`src/rtl/control_unit.sv`:
```
// Multicycle MIPS-style control FSM: 4-bit state register with outputs decoded from state.
// Optional overflow trap (R-type add/sub, addi) enabled by defining CONTROL_OVERFLOW_TRAP_EN.
module control_unit (
  input  logic       Clk,
  input  logic       reset_n,
  input  logic [5:0] Operation,
  input  logic [5:0] Funct,
  input  logic       ALU_zero,
  input  logic       ALU_overflow,
  output logic       regs_reset,
  output logic       pc_load,
  output logic       mem_write,
  output logic       instReg_load,
  output logic       a_load,
  output logic       b_load,
  output logic       ALUout_load,
  output logic [2:0] ALU_select,
  output logic       ALUSrcA,
  output logic [1:0] ALUSrcB,
  output logic [1:0] PCSource,
  output logic       IorD,
  output logic       RegWrite,
  output logic       RegDst,
  output logic       MemtoReg,
  output logic [3:0] State
);

  typedef enum logic [3:0] {
    StRst       = 4'd0,
    StFetch     = 4'd1,
    StFetchWait = 4'd2,
    StDecode    = 4'd3,
    StMemAddr   = 4'd4,
    StMemRd     = 4'd5,
    StMemWb     = 4'd6,
    StMemWr     = 4'd7,
    StRExec     = 4'd8,
    StRWb       = 4'd9,
    StBranch    = 4'd10,
    StJump      = 4'd11,
    StAddiExec  = 4'd12,
    StAddiWb    = 4'd13,
    StExc       = 4'd14
  } state_e;

  localparam logic [5:0] OpRType = 6'h00;
  localparam logic [5:0] OpJ     = 6'h02;
  localparam logic [5:0] OpBeq   = 6'h04;
  localparam logic [5:0] OpBne   = 6'h05;
  localparam logic [5:0] OpAddi  = 6'h08;
  localparam logic [5:0] OpLw    = 6'h23;
  localparam logic [5:0] OpSw    = 6'h2B;

  localparam logic [5:0] FnAdd = 6'h20;
  localparam logic [5:0] FnSub = 6'h22;
  localparam logic [5:0] FnAnd = 6'h24;
  localparam logic [5:0] FnXor = 6'h26;

  state_e state_q, state_d;
  logic   funct_valid;
  logic   funct_arith;

  assign funct_valid = (Funct == FnAdd) || (Funct == FnSub) ||
                       (Funct == FnAnd) || (Funct == FnXor);
  assign funct_arith = (Funct == FnAdd) || (Funct == FnSub);

  always_ff @(posedge Clk) begin
    if (!reset_n) begin
      state_q <= StRst;
    end else begin
      state_q <= state_d;
    end
  end

  always_comb begin
    state_d = StRst;
    case (state_q)
      StRst:       state_d = StFetch;
      StFetch:     state_d = StFetchWait;
      StFetchWait: state_d = StDecode;
      StDecode: begin
        case (Operation)
          OpLw, OpSw:    state_d = StMemAddr;
          OpRType:       state_d = funct_valid ? StRExec : StFetch;
          OpBeq, OpBne:  state_d = StBranch;
          OpJ:           state_d = StJump;
          OpAddi:        state_d = StAddiExec;
          default:       state_d = StFetch;
        endcase
      end
      StMemAddr:   state_d = (Operation == OpLw) ? StMemRd : StMemWr;
      StMemRd:     state_d = StMemWb;
      StMemWb:     state_d = StFetch;
      StMemWr:     state_d = StFetch;
`ifdef CONTROL_OVERFLOW_TRAP_EN
      StRExec:     state_d = (ALU_overflow && funct_arith) ? StExc : StRWb;
      StAddiExec:  state_d = ALU_overflow ? StExc : StAddiWb;
`else
      StRExec:     state_d = StRWb;
      StAddiExec:  state_d = StAddiWb;
`endif
      StRWb:       state_d = StFetch;
      StBranch:    state_d = StFetch;
      StJump:      state_d = StFetch;
      StAddiWb:    state_d = StFetch;
      StExc:       state_d = StFetch;
      default:     state_d = StRst;
    endcase
  end

`ifndef CONTROL_OVERFLOW_TRAP_EN
  logic unused_overflow;
  logic unused_funct_arith;
  assign unused_overflow    = ALU_overflow;
  assign unused_funct_arith = funct_arith;
`endif

  always_comb begin
    regs_reset   = 1'b0;
    pc_load      = 1'b0;
    mem_write    = 1'b0;
    instReg_load = 1'b0;
    a_load       = 1'b0;
    b_load       = 1'b0;
    ALUout_load  = 1'b0;
    ALU_select   = 3'b000;
    ALUSrcA      = 1'b0;
    ALUSrcB      = 2'b00;
    PCSource     = 2'b00;
    IorD         = 1'b0;
    RegWrite     = 1'b0;
    RegDst       = 1'b0;
    MemtoReg     = 1'b0;
    case (state_q)
      StRst:       regs_reset = 1'b1;
      StFetch:     IorD = 1'b0;
      StFetchWait: begin
        instReg_load = 1'b1;
        pc_load      = 1'b1;
        ALUSrcB      = 2'b01;
        ALU_select   = 3'b001;
      end
      StDecode: begin
        // Speculatively compute the branch target into ALUout.
        a_load      = 1'b1;
        b_load      = 1'b1;
        ALUout_load = 1'b1;
        ALUSrcB     = 2'b11;
        ALU_select  = 3'b001;
      end
      StMemAddr, StAddiExec: begin
        ALUSrcA     = 1'b1;
        ALUSrcB     = 2'b10;
        ALU_select  = 3'b001;
        ALUout_load = 1'b1;
      end
      StMemRd:     IorD = 1'b1;
      StMemWb: begin
        IorD     = 1'b1;
        RegWrite = 1'b1;
        MemtoReg = 1'b1;
      end
      StMemWr: begin
        IorD      = 1'b1;
        mem_write = 1'b1;
      end
      StRExec: begin
        ALUSrcA     = 1'b1;
        ALUout_load = 1'b1;
        case (Funct)
          FnAdd:   ALU_select = 3'b001;
          FnSub:   ALU_select = 3'b010;
          FnAnd:   ALU_select = 3'b011;
          FnXor:   ALU_select = 3'b110;
          default: ALU_select = 3'b000;
        endcase
      end
      StRWb: begin
        RegWrite = 1'b1;
        RegDst   = 1'b1;
      end
      StBranch: begin
        ALUSrcA    = 1'b1;
        ALU_select = 3'b010;
        PCSource   = 2'b01;
        pc_load    = ((Operation == OpBeq) && ALU_zero) || ((Operation == OpBne) && !ALU_zero);
      end
      StJump: begin
        PCSource = 2'b10;
        pc_load  = 1'b1;
      end
      StAddiWb:    RegWrite = 1'b1;
      StExc: begin
        PCSource = 2'b11;
        pc_load  = 1'b1;
      end
      default: ;
    endcase
    // Reset masks every state-changing enable immediately, even mid-instruction.
    if (!reset_n) begin
      regs_reset   = 1'b1;
      pc_load      = 1'b0;
      mem_write    = 1'b0;
      RegWrite     = 1'b0;
      instReg_load = 1'b0;
      a_load       = 1'b0;
      b_load       = 1'b0;
      ALUout_load  = 1'b0;
    end
  end

  assign State = state_q;

endmodule

```
`config.mk`:
```
export PLATFORM = asap7
export DESIGN_NAME = control_unit
export DESIGN_NICKNAME = d
export VERILOG_FILES = /design/src/rtl/control_unit.sv
export SDC_FILE = /design/constraint.sdc
export NUM_CORES = 1
export LEC_CHECK = 0
export CAP_MARGIN = 20
export CORE_MARGIN = 1
export CORE_UTILIZATION = 43
export CORNER = WC
export DETAILED_ROUTE_END_ITERATION = 7
export DONT_BUFFER_PORTS = 1
export PLACE_DENSITY = 0.58
export SYNTH_ARGS = -nofsm -noshare
export SYNTH_HDL_FRONTEND = slang
export SYNTH_SLANG_ARGS = --single-unit
```
`constraint.sdc`:
```
# times in ps, capacitances in fF
create_clock -name Clk -period 990 [get_ports Clk]
set_clock_uncertainty 5 [all_clocks]
set_input_delay 49.5 -clock Clk [delete_from_list [all_inputs] [get_ports Clk]]
set_output_delay 49.5 -clock Clk [all_outputs]
set_load 2 [all_outputs]
```
==> results of run 1 <==
==> routing by layer <==
layer | GRT usage, % | wire [um] | vias up
M4 | 3.345 | 31 | 22
M1 | - | - | 324
M2 | 11.88 | 81 | 423
M6 | 0 | 0 | 0
M3 | 8.775 | 86 | 70
M5 | 3.503 | 17 | 0
M7 | 0 | 0 | -
==> synth_stat cells (2+ instances only) <==
| library cell | number |
|---|---|
| AND3x1 | 14 |
| INVx1 | 11 |
| BUFx2 | 8 |
| AND2x2 | 6 |
| AO21x1 | 6 |
| OA211x2 | 5 |
| DFFHQNx1 | 4 |
| NOR2x1 | 4 |
| OR3x1 | 4 |
| OR4x1 | 4 |
| AND4x1 | 3 |
| OAI21x1 | 3 |
| AO32x1 | 2 |
| AOI21x1 | 2 |
| BUFx6f | 2 |
| NAND2x1 | 2 |
| NOR2x2 | 2 |
| OA21x2 | 2 |
| OR2x2 | 2 |
| OR5x1 | 2 |
| XOR2x2 | 2 |
==> report_power, final <==
part / leakage, nW / switching, mW / internal, mW / total, mW
Combinational: 108 / 0.00229 / 0.00192 / 0.00432
Clock: 2.83 / 0.00147 / 0.00237 / 0.00384
Sequential: 10.8 / 0.000974 / 0.00410 / 0.00508
Total: 122 / 0.00473 / 0.00839 / 0.0132
==> worst max-delay path, delay by kind of cell (launching register included) <==
| family | cells | cell delay (ps) |
|---|---|---|
| AOI/OAI and AO/OA | 2 | 71 |
| xor gates and xnor gates | 1 | 78 |
| DFF | 1 | 147 |
| and+or+nand+nor | 1 | 53 |
==> cells by family after synthesis <==
kind of cell / Yosys count
AND/OR/NAND/NOR: 44
buffers and inverters: 25
AO/OA/AOI/OAI: 23
flip-flops: 4
XOR/XNOR: 2
==> final timing paths <==
check	from	cells past startpoint	slack, ps	endpoint
min reg2reg	State[2]	2	152	State[1]
min	Operation[4]	2	10	State[3]
max reg2reg	State[1]	5	579	State[0]
max	State[0]	4	534	pc_load
==> final cells by class <==
cell class / instances / area, sq um
multi-input cells: 69 / 7.100
flip-flops and latches: 4 / 1.166
inverters: 13 / 0.6269
fillers: 139 / 11.96
well taps: 34 / 0.9914
clock buffers: 3 / 0.2187
==> per-stage QoR <==
stage,hold WS (ps),power (mW),setup slack [ps]
detailed placement,64.23,0.009515,582.5
finish,9.965,0.01324,534.1
global placement,64.11,0.009518,581.6
floorplan,61.21,0.01002,625.4
CTS,10.26,0.01330,532.6
global route,10.22,0.01376,523.1
==> metrics, run 1 <==
commonest non-fill, non-tap cells in the layout=14 x AND3x1, 11 x INVx1, 6 x AND2x2, 6 x AO21x1, 5 x OA211x2; Min-Delay Path Class=in2reg; port bufs=0; post-synthesis adder-cell area fraction=0%; Placed Area=9.885 sq um; Cells after Synth=98; Max clock buf depth=2; Final min period=455.9 ps; largest area contributor in the netlist=AND3x1; Final nets=107; Rows=17; CTS sink count=4; final setup fails=0; max-cap viol count=0; number of routed nets with antenna violations=0; max incr delay on CP=approximately 150 ps; Fin Setup TNS=0 ps; Pleak=approximately 120 nW; die height=~6.9 um; cts bufs inserted=3; 1st-pass router iterations=2; die area=47.02 sq um; placed cells=120; dpl hpwl=between 150 and 200 um; P&R area growth vs syn=-0.4346%; total grt overflow=0; max_slew headroom=39.61%; FF+latch count, synth=4; Post-Syn Area=10.15 sq um; Worst-Skew Late Latency=50 ps; largest family of logic cells by synthesized area=simple AND/OR/NAND/NOR gates; worst setup path class=reg2out; Final Cell Area=10.10 sq um; vias in the first global route=768; Placeable Area=22.06 sq um; final core occ=45.80%; WL final=between 200 and 250 um; CP Capture Type=output pin; fin cells=between 100 and 150; crit path cell chain=XOR2x2 > AND3x1 > AO21x1 > AO21x1; post-CTS setup buffers=0; Antenna Cells=0; Pwr Density=1311 nW/um^2; RSZ-0062 raised after global routing=false; synth warn=1; Worst Path Required=about 940 ps; first-pass GRT wire length=~340 um; slowest CP cell=DFFHQNx1; area share of the largest cell type after synthesis=between 10% and 20%; leading cell type in the layout, fill and taps excluded=AND3x1; DR WL/cell=1.764 um; max-slew violations=0; post-CTS sizing=0; max reg flops=4; gr usage total=5.517%; CP arrival=approximately 400 ps; asr flop ratio synth=0%; top-level port count=39; Synth cell types=29; hold buffers post-CTS=0; CTS tree=done; Final Hold Fails=0; Seq/Total Area, Yosys=11.49%; initial core utilization=46.00%; final critical-path share of the clock period=a little under half; most frequent CP cell=AO21x1; Chip Width=6.857 um; Critical Path Start Type=register; compound-cell area share of the yosys netlist=25.57%; drt initial violations=23; Worst-path clk slew=15 ps; status=completed; Max rail drop VDD=0.0005601 V; # DRC=0; ys flop type=DFFHQNx1; Final Wtd Congestion=0.4760; xor/xnor share of the synthesized area=about 3.2%; Post-Syn Area per Cell=0.1036 sq um; Critical Path Fanout Max=17; max frequency=2193 MHz; simple-gate portion of the synthesized area=41.24%; Mapped Nets=about 110; Worst Tran Pin Value=193.3 ps; Via density=approximately 6.8; largest net degree at the start of global routing=18; CTS H-tree lvls=1; most area-consuming cells after synthesis=AND3x1 12%, DFFHQNx1 11%, BUFx2 5.7%; share of cells above drive strength 1=29.21%; Root Buffer=BUFx2; via count=839
(Power assumes the default switching activity.)
==> run 2, diff against run 1 <==
--- a/config.mk
+++ b/config.mk
@@ -11,7 +11,7 @@
 export CORNER = WC
 export DETAILED_ROUTE_END_ITERATION = 7
 export DONT_BUFFER_PORTS = 1
-export PLACE_DENSITY = 0.58
+export PLACE_DENSITY = 0.6
 export SYNTH_ARGS = -nofsm -noshare
 export SYNTH_HDL_FRONTEND = slang
 export SYNTH_SLANG_ARGS = --single-unit
==> constraint.sdc (replaced) <==
# times in ps, capacitances in fF
create_clock -name Clk -period 390 [get_ports Clk]
set_clock_uncertainty 5 [all_clocks]
set_input_delay 19.5 -clock Clk [delete_from_list [all_inputs] [get_ports Clk]]
set_output_delay 19.5 -clock Clk [all_outputs]
set_load 2 [all_outputs]
==> metrics, run 2 (synthesis gave the netlist of run 1 again) <==
# DRC=0 (unchanged); Critical Path Fanout Max=6 (-11); die area=47.02 sq um (unchanged); # fillers=147 (+5.8%); Rows=17 (unchanged); Antenna Cells=0 (unchanged); worst r2r path cells=5 (unchanged); largest net degree at the start of global routing=12 (-6); leading cell type in the layout, fill and taps excluded=AND3x1; Worst Path Required=366 ps (-570 ps); hold depth=3 (+1); max reg flops=4 (unchanged); CTS tree=done; vias in the first global route=875 (+14%); Worst Tran Pin Value=123.9 ps (-69.36 ps); port bufs=0 (unchanged); CP arrival=354 ps (-48 ps); min-delay src=Operation[5]; dpl hpwl=191.2 um (+9.9%); Max rail drop VDD=0.001497 V (+170%); crit path cell chain=NAND2x2 > NOR2x2 > BUFx2 > AND3x1; Final Wtd Congestion=0.4831 (+1.5%); CTS sink count=4 (unchanged); r2r setup slk=21 ps (-558 ps); worst setup path class=reg2out; status=completed; Root Buffer=BUFx2; Final nets=120 (+12%); final critical-path share of the clock period=96.97%; Critical R2R Launch=State[3]; final setup fails=0 (unchanged); final core occ=50.30% (+4.5 points); RSZ-0062 raised after global routing=false; drt initial violations=8 (-65%); total grt overflow=0 (unchanged); max incr delay on CP=124 ps (-23 ps); Worst R2R End=State[3]; WL final=236 um (+8.8%); cts bufs inserted=3 (unchanged); Chip Width=6.857 um (unchanged); Placeable Area=22.06 sq um (unchanged); CP Capture Type=output pin; slowest CP cell=DFFHQNx1; gr usage total=6.240% (+0.72 points); Pwr Density=3171 nW/um^2 (+140%); Pleak=141.4 nW (+16%); die height=6.857 um (unchanged); max frequency=2644 MHz; Hold Worst Slack=1.996 ps (-7.969 ps); initial core utilization=46.00% (unchanged); Worst-Skew Late Latency=50 ps (about the same); P&R area growth vs syn=9.336%; number of routed nets with antenna violations=0 (unchanged); Worst-path clk slew=14 ps (about the same); Max clock buf depth=2 (unchanged); share of cells above drive strength 1=38.24% (+9.0 points); DR WL/cell=1.735 um (-1.6%); DP Worst Slack=40.08 ps (-542.4 ps); Fin Setup TNS=0 ps (unchanged); max-cap viol count=0 (unchanged); via count=884 (+5.4%); commonest non-fill, non-tap cells in the layout=14 x AND3x1, 13 x BUFx2, 11 x INVx1, 6 x AND2x2, 6 x AO21x1; max_slew headroom=61.28% (+22 points); max-slew violations=0 (unchanged); Final Hold Fails=0 (unchanged); Via density=6.500 (-4.7%); CTS H-tree lvls=1 (unchanged); final worst setup slack=11.81 ps (-522.3 ps); top-level port count=39 (unchanged); WHS Endpoint=State[3]; Final min period=~380 ps; Critical Path Start Type=register; 1st-pass router iterations=2 (unchanged); Min-Delay Path Class=in2reg; first-pass GRT wire length=387 um (+13%)
==> run 2: cell types whose count changed in the layout (fill, tap and decap cells not counted), sizes merged <==
| cell | change |
|---|---|
| BUF | +13 |
==> run 2: power by group <==
group | switching, mW | internal, mW
Sequential | 0.000447 | 0.0104
Clock | 0.00357 | 0.00601
Combinational | 0.00839 | 0.00622
Total | 0.0124 | 0.0226
==> run 2: metal layers <==
metal	vias to the layer above	share of wire, %	GRT usage [%]	routed length, um
M7	-	0	0	0
M6	0	0	0	0
M5	0	7.6	4.291	18
M4	22	11	2.830	27
M3	58	46	11.79	109
M2	454	34	11.83	80
M1	350	-	-	-
==> run 2: metrics by stage <==
step	power [mW]	cell area, sq um	std cells
floorplan	0.02520	10.15	98
global placement	0.02529	10.57	129
detailed placement	0.02537	10.57	129
CTS	0.03526	11.08	136
global route	0.03648	11.10	136
finish	0.03518	11.10	136
==> run 2: layout make-up <==
class                      instances  area [sq um]  area share (%)
clock buffer                       3        0.2187           1.971
inverter                          13        0.6269           5.650
multi-input combinational         69         7.100           63.99
sequential                         4         1.166           10.51
tap                               34        0.9914           8.936
timing repair buffer              13        0.9914           8.936
==> run 2: worst max-delay path by stage <==
stage	start	to	cells after the start
floorplan	State[2]	State[0]	7
global placement	State[3]	State[2]	5
CTS	State[1]	pc_load	5
finish	State[3]	b_load	4
global route	State[3]	b_load	4
detailed placement	State[3]	State[2]	5
==> run 2: repair_timing <==
item | 4_1_cts | 5_1_grt
setup endpoints to repair | 1 | 1
hold endpoints to repair | 2 | 0
setup buffers | 1 | 0
hold buffers | 3 | 0
gates resized for setup | 0 | 1
==> run 2: worst max-delay path, delay by kind of cell (launching register included) <==
kind / cells / cell delay, ps
buf+inv: 1 / 43
flops: 1 / 124
simple gates: 3 / 135
